## src/rtl/axis_arb_pkg.sv

```systemverilog
// Shared types, default widths and the round-robin pick function for the
// frame-atomic AXI4-Stream arbiter.
package axis_arb_pkg;

   typedef enum logic {
      IDLE = 1'b0,
      BUSY = 1'b1
   } arb_state_e;

   localparam int DEF_NUM_SRC   = 4;
   localparam int DEF_DATA_W    = 32;
   localparam int DEF_MAX_BEATS = 256;
   localparam int DEF_CNT_W     = 16;

   // rr_pick works on the widest supported source count; narrower callers zero-extend.
   localparam int MAX_SRC   = 8;
   localparam int IDX_MAX_W = 3;

   // First requester searching upward from ptr+1 modulo n; returns ptr when nobody requests.
   function automatic logic [IDX_MAX_W-1:0] rr_pick(
      input logic [MAX_SRC-1:0]   req,
      input logic [IDX_MAX_W-1:0] ptr,
      input int                   n
   );
      logic [IDX_MAX_W-1:0] pick;
      logic                 found;
      int                   idx;
      pick  = ptr;
      found = 1'b0;
      for (int k = 1; k <= MAX_SRC; k++) begin
         idx = (int'(ptr) + k) % n;
         if ((k <= n) && !found && req[idx[IDX_MAX_W-1:0]]) begin
            pick  = idx[IDX_MAX_W-1:0];
            found = 1'b1;
         end
      end
      return pick;
   endfunction

endpackage

```

## src/rtl/rr_pointer_arbiter.sv

```systemverilog
// Combinational round-robin pick over a request vector plus the registered
// priority pointer, which advances to the pick whenever load is strobed.
module rr_pointer_arbiter
   import axis_arb_pkg::*;
#(
   parameter int N     = DEF_NUM_SRC,
   parameter int IDX_W = $clog2(N)
) (
   input  logic             aclk,
   input  logic             aresetn,
   input  logic [N-1:0]     req,
   input  logic             load,
   output logic [IDX_W-1:0] pick
);

   logic [IDX_W-1:0]   ptr_q, ptr_d;
   logic [MAX_SRC-1:0] req_ext;

   // NOTE: every signal assigned in always_comb gets a default first, so no path can infer a latch.
   always_comb begin
      req_ext        = '0;
      req_ext[N-1:0] = req;
      pick           = IDX_W'(rr_pick(req_ext, IDX_MAX_W'(ptr_q), N));
      ptr_d          = load ? pick : ptr_q;
   end

   // Pointer starts at the last source so that source 0 has priority after reset.
   // NOTE: sequential state uses non-blocking assignments only, so every flop samples pre-edge values.
   always_ff @(posedge aclk or negedge aresetn) begin
      if (!aresetn) ptr_q <= IDX_W'(N - 1);
      else          ptr_q <= ptr_d;
   end

endmodule

```

## src/rtl/axis_frame_arbiter.sv

```systemverilog
// Frame-atomic round-robin arbiter: one source owns the master port from its
// first beat to tlast, with an optional beat-count watchdog cutting runaway frames.
module axis_frame_arbiter
   import axis_arb_pkg::*;
#(
   parameter int NUM_SRC   = DEF_NUM_SRC,
   parameter int DATA_W    = DEF_DATA_W,
   parameter int MAX_BEATS = DEF_MAX_BEATS,
   parameter int CNT_W     = DEF_CNT_W
) (
   input  logic                        aclk,
   input  logic                        aresetn,
   input  logic [NUM_SRC*DATA_W-1:0]   s_axis_tdata,
   input  logic [NUM_SRC-1:0]          s_axis_tvalid,
   output logic [NUM_SRC-1:0]          s_axis_tready,
   input  logic [NUM_SRC-1:0]          s_axis_tlast,
   input  logic [NUM_SRC-1:0]          s_axis_tuser,
   output logic [DATA_W-1:0]           m_axis_tdata,
   output logic                        m_axis_tvalid,
   input  logic                        m_axis_tready,
   output logic                        m_axis_tlast,
   output logic                        m_axis_tuser,
   output logic [$clog2(NUM_SRC)-1:0]  grant_idx,
   output logic                        busy,
   output logic [CNT_W-1:0]            frame_cnt,
   output logic                        trunc_err
);

   localparam int   IDX_W   = $clog2(NUM_SRC);
   localparam int   BEAT_W  = (MAX_BEATS > 1) ? $clog2(MAX_BEATS) : 1;
   localparam bit   WD_EN   = (MAX_BEATS != 0);
   localparam int   WD_LAST = WD_EN ? MAX_BEATS - 1 : 0;

   arb_state_e        state_q, state_d;
   logic [IDX_W-1:0]  grant_q, grant_d;
   logic [BEAT_W-1:0] beat_q, beat_d;
   logic [CNT_W-1:0]  frame_cnt_q, frame_cnt_d;
   logic              trunc_q, trunc_d;
   logic              arb_load;
   logic [IDX_W-1:0]  arb_pick;
   logic              wd_hit;
   logic              beat_acc;

   rr_pointer_arbiter #(
      .N     (NUM_SRC),
      .IDX_W (IDX_W)
   ) u_rr (
      .aclk    (aclk),
      .aresetn (aresetn),
      .req     (s_axis_tvalid),
      .load    (arb_load),
      .pick    (arb_pick)
   );

   assign wd_hit = WD_EN && (beat_q == BEAT_W'(WD_LAST));

   // Pass-through from the granted source; everything is quiet while idle.
   always_comb begin
      m_axis_tdata  = '0;
      m_axis_tvalid = 1'b0;
      m_axis_tlast  = 1'b0;
      m_axis_tuser  = 1'b0;
      s_axis_tready = '0;
      if (state_q == BUSY) begin
         m_axis_tdata           = s_axis_tdata[int'(grant_q)*DATA_W +: DATA_W];
         m_axis_tvalid          = s_axis_tvalid[grant_q];
         m_axis_tlast           = s_axis_tlast[grant_q] | wd_hit;
         m_axis_tuser           = s_axis_tuser[grant_q];
         s_axis_tready[grant_q] = m_axis_tready;
      end
   end

   assign beat_acc = m_axis_tvalid & m_axis_tready;

   always_comb begin
      state_d     = state_q;
      grant_d     = grant_q;
      beat_d      = beat_q;
      frame_cnt_d = frame_cnt_q;
      trunc_d     = trunc_q;
      arb_load    = 1'b0;
      case (state_q)
         IDLE: begin
            if (|s_axis_tvalid) begin
               grant_d  = arb_pick;
               arb_load = 1'b1;
               beat_d   = '0;
               state_d  = BUSY;
            end
         end
         BUSY: begin
            if (beat_acc) begin
               beat_d = beat_q + BEAT_W'(1);
               if (m_axis_tlast) begin
                  frame_cnt_d = frame_cnt_q + CNT_W'(1);
                  state_d     = IDLE;
                  // Only a cut the source did not ask for is an error.
                  if (wd_hit && !s_axis_tlast[grant_q]) trunc_d = 1'b1;
               end
            end
         end
         default: state_d = IDLE;
      endcase
   end

   always_ff @(posedge aclk or negedge aresetn) begin
      if (!aresetn) begin
         state_q     <= IDLE;
         grant_q     <= '0;
         beat_q      <= '0;
         frame_cnt_q <= '0;
         trunc_q     <= 1'b0;
      end else begin
         state_q     <= state_d;
         grant_q     <= grant_d;
         beat_q      <= beat_d;
         frame_cnt_q <= frame_cnt_d;
         trunc_q     <= trunc_d;
      end
   end

   assign grant_idx = grant_q;
   assign busy      = (state_q == BUSY);
   assign frame_cnt = frame_cnt_q;
   assign trunc_err = trunc_q;

endmodule

```

## config.mk

```make
export PLATFORM = asap7
export DESIGN_NAME = axis_frame_arbiter
export DESIGN_NICKNAME = d
export VERILOG_FILES = /design/src/rtl/axis_arb_pkg.sv /design/src/rtl/rr_pointer_arbiter.sv /design/src/rtl/axis_frame_arbiter.sv
export SDC_FILE = /design/constraint.sdc
export NUM_CORES = 1
export LEC_CHECK = 0
export ABC_AREA = 1
export BUFFER_PORTS_ARGS = -buffer_cell BUFx2_ASAP7_75t_R
export CORE_MARGIN = 0.75
export CORE_UTILIZATION = 44
export CORNER = TC
export CTS_CLUSTER_SIZE = 25
export DETAILED_ROUTE_END_ITERATION = 6
export MAX_ROUTING_LAYER = M5
export PLACE_DENSITY = 0.79
export SLEW_MARGIN = 30
export SYNTH_ARGS = -nofsm -noshare
export SYNTH_HDL_FRONTEND = slang
export SYNTH_SLANG_ARGS = --single-unit
```

## constraint.sdc

```tcl
# times in ps, capacitances in fF
create_clock -name aclk -period 350 [get_ports aclk]
set_input_delay 17.5 -clock aclk [delete_from_list [all_inputs] [get_ports aclk]]
set_output_delay 17.5 -clock aclk [all_outputs]
set_load 3 [all_outputs]
```

==> results.cfg, run 1 <==
[outcome]
outcome = complete, no violations

[yosys]
ys_seq_area_frac = 0.245
synth_cells = 355
yosysWarnings = 1
synth.avg_cell_area_sq_um = 0.131
synth.ff_latch_count = 30
syn_area_sq_um = 46.5
synthDistinctLibCells = 32

[finish]
area_delta_synth_final_pct = 37.9
final_cell_mix = BUFx2 (209), AO22x1 (68), OAI21x1 (39), OA21x2 (38), INVx1 (35)
fin_cells = 658
multiInputGateArea_sq_um = 30.8
drive_above_1_share = 0.521
diodes = 0
num-fill-cells = 550
final_nets = 726
regArea_sq_um = 11.4
final_common_cell = BUFx2

[global_routing]
grt_util_all_layers = 0.149
grt_pass1_vias = 4231
grt-ovfl-total = 0
grt_start_max_net_pins = 39
grt_pass1_wl_um = 2070

[setup_path]
critPathArrivalTime_ps = 314
worstSetupPathType = register to output pin
cp-start-kind = register
startpoint = grant_idx[0]
cp-end-kind = output pin
rr_startpoint = grant_idx[1]
cp_max_fo = 34
cp.required_ps = 333

[routing]
dr.pass1.iters = 4
wl_per_cell_um = 2.03
ant_nets = 0
vias = 4446
vias_per_cell = 6.76
drtIter0Drc = 62
routed_wl_um = 1340
drcViolationCount = 0

[clock_network]
cts_num_sinks = 30
cts_tree = built
ctsHtreeMaxLevel = 2
clk_path_buf_depth = 2
clock_latency_ps = 51
cts-root-buf = BUFx2
clk_pin_slew_ps = 31
cts_made_buffers = 5

[timing]
fin_tns_setup_ps = 0
setup_ws_ps = 19.0
slew_violations = 0
hold_viol_final = 0
finalCritPeriodShare = 0.946
fin_crit_ps = 331
setup_viol = 0
fin_skew_ps = 5.11
fmax_mhz = 3020
worst_pin_slew_ps = 134
maxSlewHeadroom = 0.580
rsz0062_at_grt = false
whs_ps = 7.79

[floorplanning]
core_area_sq_um = 102
die_h_um = 11.8
io-pin-count = 202
num_rows = 37
fp.dieW_um = 11.8
die-area_sq_um = 139
start_util = 0.454

[power_and_ir_drop]
ir_drop_v = 0.00543
p_int_uw = 430
clkPwrFrac = 0.072
power_per_cell_area_nw_per_um2 = 13600
leakagePower_nw = 49.2
p_seq_frac = 0.138
power_frac_comb = 0.790
power.switching_uw = 444
p_total_uw = 874
sw_frac_of_total = 0.508

[place]
io_buffers = 201
dp_cells = 644
post-place-ws_ps = 55.2
dp_hpwl_um = 1100
gp_congestion = 0.658

[hold_path]
min-delay-start = s_axis_tvalid[2]
hold_path.class = input port to register

[job]
maxCapViolCount = 0
power by group through the flow:
| stage | registers (mW) | logic [mW] | clock network [mW] |
|---|---|---|---|
| 6_report | 0.120 | 0.690 | 0.0633 |
| 5_1_grt | 0.122 | 0.717 | 0.0666 |
| 4_1_cts | 0.123 | 0.684 | 0.0636 |
| 3_5_place_dp | 0.125 | 0.679 | 0 |
| 3_3_place_gp | 0.124 | 0.674 | 0 |
| 2_1_floorplan | 0.121 | 0.539 | 0 |
worst paths after layout:
kind	end	slack [ps]	depth (start not counted)
worst min-delay path	u_rr.ptr_q[0]	8	4
worst min register to register	beat_q[5]	65	1
max in group asynchronous	frame_cnt[8]	262	4
min in group asynchronous	frame_cnt[10]	15	3
worst max-delay path	m_axis_tdata[29]	19	7
worst max register to register	frame_cnt[0]	44	9
flip-flops by register name, summed over array words and instances (netlist names):
| register | count |
|---|---|
| beat_q | 8 |
| busy | 1 |
| frame_cnt | 16 |
| grant_idx | 2 |
| trunc_err | 1 |
| u_rr.ptr_q | 2 |
synthesized netlist by cell type (all sizes together):
cell type,count,area [sq um]
AO22,68,8.92
INV,39,1.88
OAI21,39,4.55
OA21,38,3.88
DFFASRHQN,30,11.4
NAND2,28,2.62
NOR2,27,2.71
BUF,24,2.42
XOR2,18,2.89
AND2,9,0.846
OAI22,8,1.17
AOI21,6,0.700
NAND3,6,0.962
AO21,3,0.262
AOI22,3,0.437
AND3,2,0.175
AND4,2,0.204
OA211,1,0.117
OR3,1,0.0875
OR4,1,0.102
TIEHI,1,0.0437
XNOR2,1,0.160
timing repair:
item | 4_1_cts | 5_1_grt
setup buffers | 1 | 2
pin swaps | 1 | 0
gates resized for setup | 0 | 0
hold buffers | 3 | 0
hold endpoints to repair | 28 | 0
setup endpoints to repair | 1 | 25
cell families after synthesis:
group	count (synthesis)	synth area share
other	1	0.000940
and+or+nand+nor	76	0.166
DFF	30	0.245
xor gates and xnor gates	19	0.0655
AOI/OAI and AO/OA	166	0.431
buffers and inverters	63	0.0925
area by class of cell:
| class | instances | share of cell area |
|---|---|---|
| clock buffers | 6 | 0.00841 |
| clock inverters | 2 | 0.00227 |
| inverters | 39 | 0.0293 |
| multi-input cells | 261 | 0.480 |
| flip-flops and latches | 30 | 0.177 |
| well taps | 74 | 0.0337 |
| tie cells | 30 | 0.0205 |
| repair buffers | 216 | 0.248 |
worst max-delay path: stages, from the launching register on:
cell and delay [ps]:
DFFASRHQNx1 60, BUFx3 36, INVx8 14, NOR2x2 13, BUFx3 38, AO22x1 44
OA21x2 25, BUFx2 24
stage by stage:
stage / cell area [sq um] / util
after floorplan: 47.8 / -
after global placement: 63.0 / 0.614
after detailed placement: 63.0 / 0.614
after CTS: 63.9 / 0.624
after global routing: 64.1 / 0.626
final: 64.1 / 0.626
per-layer routing:
| metal | vias to the layer above | wire, um | part of all wire | global-route usage |
|---|---|---|---|---|
| M1 | 1687 | - | - | - |
| M2 | 2291 | 429 | 0.32 | 0.255 |
| M5 | 0 | 106 | 0.079 | 0.0422 |
| M6 | 0 | 0 | 0 | - |
| M4 | 102 | 224 | 0.17 | 0.0392 |
| M7 | - | 0 | 0 | - |
| M3 | 366 | 578 | 0.43 | 0.225 |
Note: power is estimated with default switching activity, not from simulation.
==> run 2, diff against run 1 <==
Settings changed: ABC_AREA 1 to not set, GPL_TIMING_DRIVEN set to 1, PLACE_DENSITY 0.79 to 0.8.
==> run 2 against run 1 <==
Against the previous run: the run now ends with negative hold slack unresolved; clock-buffer cell count increased by 2; cell count increased by 6.4%; cell area decreased by 0.32%; die area decreased by 1.8%; clock power increased by 14%; global-route usage decreased by 0.31 points; register-to-register slack got worse by 27 ps; wire length decreased by 2.9%; critical path depth unchanged; via count increased by 2.3%; hold slack got worse by 9.0 ps; largest power group unchanged.
==> results.cfg, run 2 <==
[yosys]
synth.ff_latch_count = 30
synth_top_area_frac = 0.250
ys_seq_area_frac = 0.250
synth_cells = 399
synth_most_common_cell = AND2x2
synthDistinctLibCells = 26
synthFlopType = DFFASRHQNx1
synthTopCellsByArea = DFFASRHQNx1 (25%), AND2x2 (14%), AO21x1 (14%)
async_reset_ff_frac = 1.00
synth_top_area_cell = DFFASRHQNx1
synth.avg_cell_area_sq_um = 0.114
synthTopCellsByCount = AND2x2 (74), AO21x1 (73), OA211x2 (42), OR2x2 (40), DFFASRHQNx1 (30)
syn_area_sq_um = 45.5
yosysWarnings = 1

[place]
gp_congestion = 0.614
io_buffers = 201
dp_hpwl_um = 1050
post-place-ws_ps = 34.5

[clock_network]
cts_made_buffers = 5
clock_latency_ps = 49
clk_path_buf_depth = 2
cts_num_sinks = 30
ctsHtreeMaxLevel = 2
clk_pin_slew_ps = 28
cts-root-buf = BUFx2
cts_tree = built

[finish]
num-fill-cells = 594
final_util = 0.630
final_cell_mix = BUFx2 (208), AND2x2 (74), AO21x1 (73), OA211x2 (42), OR2x2 (40)
multiInputGateArea_sq_um = 30.7
diodes = 0
largest_reg_flops = 16
final_nets = 768
regArea_sq_um = 11.4
area_delta_synth_final_pct = 40.4
final_common_cell = BUFx2
drive_above_1_share = 0.639

[power_and_ir_drop]
ir_drop_v = 0.00628
p_total_mw = 1.00
power_frac_comb = 0.805
p_seq_frac = 0.123
leakagePower_nw = 53.7
power.switching_uw = 451
power_per_cell_area_nw_per_um2 = 15700
clkPwrFrac = 0.072
p_int_uw = 553
sw_frac_of_total = 0.449

[setup_path]
cp-start-kind = register
cp_max_fo = 69
cp-end-kind = output pin
worstSetupPathType = register to output pin
cp.required_ps = 333
critPathArrivalTime_ps = 327

[global_routing]
grt_pass1_vias = 4371
grt_pass1_wl_um = 2030
grt-ovfl-total = 0
grt_util_all_layers = 0.146
grt_start_max_net_pins = 70

[routing]
dr.pass1.iters = 3
wl_per_cell_um = 1.86
drcViolationCount = 0
wl_m4_um = 179
ant_nets = 0
dr.max_layer_used = M5
route.m3.wl_um = 578
vias_per_cell = 6.50
routed_wl_um = 1300
drtIter0Drc = 89
drt-m2-wl_um = 431
vias = 4547

[timing]
hold_viol_final = 1
setup_ws_ps = 5.65
fmax_mhz = 2900
setup_viol = 0
fin_skew_ps = 4.39
rsz0062_at_grt = false
worst_pin_slew_ps = 137
slew_violations = 0
fin_tns_setup_ps = 0
finalCritPeriodShare = 0.984
fin_crit_ps = 344
maxSlewHeadroom = 0.573
whs_ps = -1.24

[floorplanning]
num_rows = 37
fp.dieW_um = 11.7
die-area_sq_um = 136
io-pin-count = 202
die_h_um = 11.7
start_util = 0.449
core_area_sq_um = 101

[job]
maxCapViolCount = 0

[hold_path]
hold_path.class = input port to asynchronous set/reset pin

[outcome]
outcome = finished with violations
violations = negative hold slack
[run 2: changes by cell type after synthesis, sizes merged, moves of 27 or more]
cell	previous run	this run
OAI21	39	12
AND2	9	74
OA211	1	42
OR2	0	40
AO22	68	1
OA21	38	4
AO21	3	73
[run 2: cell families (layout without fill, tap and decap cells)]
kind of cell	count (synthesis)	count (layout)	synth area share
compound gates	139	139	0.312
xor+xnor	16	16	0.0580
buf+inv	58	256	0.0756
flops	30	30	0.250
other cells	1	30	0.000961
simple gates	155	155	0.304
[run 2: area by class of cell]
cell class                 instances  area share
clock buffer                       8      0.0128
inverter                          30      0.0210
multi-input combinational        310       0.480
sequential                        30       0.178
tap                               74      0.0338
tie                               30      0.0205
timing repair buffer             218       0.254
[run 2: path summary, 6_finish.rpt]
kind	startpoint	endpoint	slack [ps]	cells after the start
max	grant_idx[1]	m_axis_tuser	6	7
min	aresetn	beat_q[5]	-1	2
max reg2reg	grant_idx[1]	beat_q[1]	17	8
min reg2reg	trunc_err	trunc_err	57	1
max in group asynchronous	aresetn	u_rr.ptr_q[0]	288	2
min in group aclk	s_axis_tvalid[3]	u_rr.ptr_q[1]	18	4
[run 2: metal layers]
metal	vias to the layer above	track usage
M7	-	-
M3	347	0.221
M6	0	-
M5	0	0.0519
M4	112	0.0337
M2	2302	0.243
M1	1786	-
[run 2: power by group through the flow]
stage / combinational [mW] / clock, mW / sequential (mW)
after floorplan: 0.619 / 0 / 0.126
after global placement: 0.794 / 0 / 0.128
after detailed placement: 0.801 / 0 / 0.129
after CTS: 0.809 / 0.0733 / 0.124
after global routing: 0.842 / 0.0763 / 0.126
final: 0.808 / 0.0723 / 0.123
[run 2: what timing repair did]
action,in CTS,in global routing
endpoints found under the hold margin,28,0
setup buffers,2,0
gates resized for setup,0,2
pin swaps,0,1
hold buffers,1,0
setup endpoints to repair,15,22
[run 2: stage by stage]
| step | cell area, sq um | instances |
|---|---|---|
| floorplan | 46.8 | 428 |
| global placement | 62.8 | 689 |
| detailed placement | 62.8 | 689 |
| CTS | 63.9 | 700 |
| global route | 63.9 | 700 |
| finish | 63.9 | 700 |
[run 2: worst max-delay path: stages, from the launching register on]
cell         delay, ps
DFFASRHQNx1         64
BUFx3               25
INVx2               11
BUFx6f              36
AO21x1              38
OR2x2               24
OA211x2             34
BUFx2               26
==> run 3, diff against run 2 <==
Settings changed: GPL_TIMING_DRIVEN 1 to 0.
==> run 3 against run 2 <==
Against the previous run: the run still ends with negative hold slack unresolved; critical path depth unchanged; sequential cell count unchanged; wire length down 1.2%; cell count up 1.9%; sequential share of layout area down 0.14 points; clock skew up 0.26 ps; worst setup slack better by 9.5 ps; clock-buffer cell count down 1; fmax up 2.8%; cell area up 0.82%; critical path type unchanged; clock power down 29%.
==> results.cfg, run 3 (synthesis results as in run 2) <==
[floorplanning]
core_area_sq_um = 101
die-area_sq_um = 136
num_rows = 37
fp.dieW_um = 11.7
die_h_um = 11.7
io-pin-count = 202
start_util = 0.449

[finish]
final_common_cell = BUFx2
largest_reg_flops = 16
final_cell_mix = BUFx2 (231), AND2x2 (74), AO21x1 (73), OA211x2 (42), OR2x2 (40)
drive_above_1_share = 0.645
final_nets = 782
num-fill-cells = 581
area_delta_synth_final_pct = 41.5
final_util = 0.635
fin_area_sq_um = 64.4
diodes = 0

[power_and_ir_drop]
power_per_cell_area_nw_per_um2 = 15500
p_seq_frac = 0.125
ir_drop_v = 0.00613
power_frac_comb = 0.824
sw_frac_of_total = 0.453
p_int_uw = 547
clkPwrFrac = 0.052
p_total_mw = 1.00
leakagePower_nw = 53.9
power.switching_uw = 454

[clock_network]
ctsHtreeMaxLevel = 2
cts_num_sinks = 30
clk_path_buf_depth = 2
cts_made_buffers = 5
cts-root-buf = BUFx2
cts_tree = built
clk_pin_slew_ps = 28
clock_latency_ps = 49

[setup_path]
worstReg2RegEnd = frame_cnt[5]
worst_path_max_delay_cell = DFFASRHQNx1
worstPathCellList = BUFx3, BUFx3, BUFx3, AND2x2, AO21x1, OA211x2, BUFx2
rr_startpoint = grant_idx[0]
cp.required_ps = 333
worstSetupPathType = register to output pin
cp_max_fo = 10
cp-start-kind = register
crit_top_cell = BUFx3
rrSetupSlack_ps = 28
cp-end-kind = output pin
critPathArrivalTime_ps = 317
r2r_cells = 6
crit_path_max_incr_delay_ps = 69

[global_routing]
gr-usage-m3 = 0.219
grt_pass1_vias = 4596
grt_util_all_layers = 0.149
m2_usage = 0.255
grt.busiest_layer = M2
use_m4 = 0.0293
grt_start_max_net_pins = 31
grt_pass1_wl_um = 2070
grt-ovfl-total = 0

[routing]
wl_per_cell_um = 1.80
drtIter0Drc = 150
routed_wl_um = 1280
drcViolationCount = 0
vias = 4536
ant_nets = 0
vias_per_cell = 6.36
dr.pass1.iters = 4

[timing]
maxSlewHeadroom = 0.582
slew_violations = 0
fin_crit_ps = 335
fmax_mhz = 2990
hold_viol_final = 1
setup_viol = 0
fin_skew_ps = 4.65
worst_pin_slew_ps = 134
whs_ps = -0.505
fin_tns_setup_ps = 0
finalCritPeriodShare = 0.957
rsz0062_at_grt = false

[job]
maxCapViolCount = 0

[hold_path]
hold_path.class = input port to asynchronous set/reset pin

[outcome]
violations = negative hold slack
outcome = finished with violations

[place]
placed_area_sq_um = 63.6
gp_congestion = 0.637
dp_hpwl_um = 1090
io_buffers = 201
run 3: cell type report:
class	instances	area, sq um	share of cell area
multi-input combinational	310	30.7	0.476
inverter	30	1.33	0.0206
timing repair buffer	204	14.9	0.231
tap	74	2.16	0.0335
sequential	30	11.4	0.176
tie	30	1.31	0.0204
clock buffer	7	0.510	0.00792
buffer	28	2.19	0.0339
run 3: per-stage QoR:
| stage | std cells | worst slack, ps |
|---|---|---|
| global route | 713 | 2.19 |
| global placement | 703 | 17.1 |
| detailed placement | 703 | 16.8 |
| CTS | 712 | 2.40 |
| floorplan | 428 | 53.2 |
| finish | 713 | 15.1 |
run 3: worst max path at each step:
stage	start	to	slack [ps]	depth (start not counted)
2_1_floorplan	busy	frame_cnt[8]	53	6
3_3_place_gp	busy	frame_cnt[8]	17	6
3_5_place_dp	busy	frame_cnt[8]	17	6
4_1_cts	grant_idx[1]	m_axis_tdata[29]	2	7
5_1_grt	grant_idx[1]	m_axis_tdata[4]	2	6
6_report	grant_idx[1]	m_axis_tdata[4]	15	7
run 3: routing by layer:
layer  wire length (um)  part of all wire
M3                  552              0.43
M2                  417              0.32
M4                  194              0.15
M6                    0                 0
M7                    0                 0
M5                  119             0.093
run 3: critical path, delay by kind of cell, from the launching register on:
kind                   cells  cell delay (ps)
and+or+nand+nor            1               24
buffers and inverters      4              118
AOI/OAI and AO/OA          2               53
DFF                        1               69
run 3: power groups by stage:
stage	sequential (mW)	clock, mW	combinational, mW
4_1_cts	0.127	0.0526	0.821
6_report	0.125	0.0516	0.825
2_1_floorplan	0.126	0	0.619
3_5_place_dp	0.129	0	0.817
3_3_place_gp	0.128	0	0.811
5_1_grt	0.127	0.0562	0.860
run 3: timing repair:
| action | in CTS | in global routing |
|---|---|---|
| hold buffers | 1 | 0 |
| gates resized for setup | 1 | 4 |
| endpoints found under the hold margin | 28 | 0 |
| endpoints found under the setup margin | 27 | 32 |
| setup buffers | 1 | 1 |
| gates cloned | 0 | 0 |
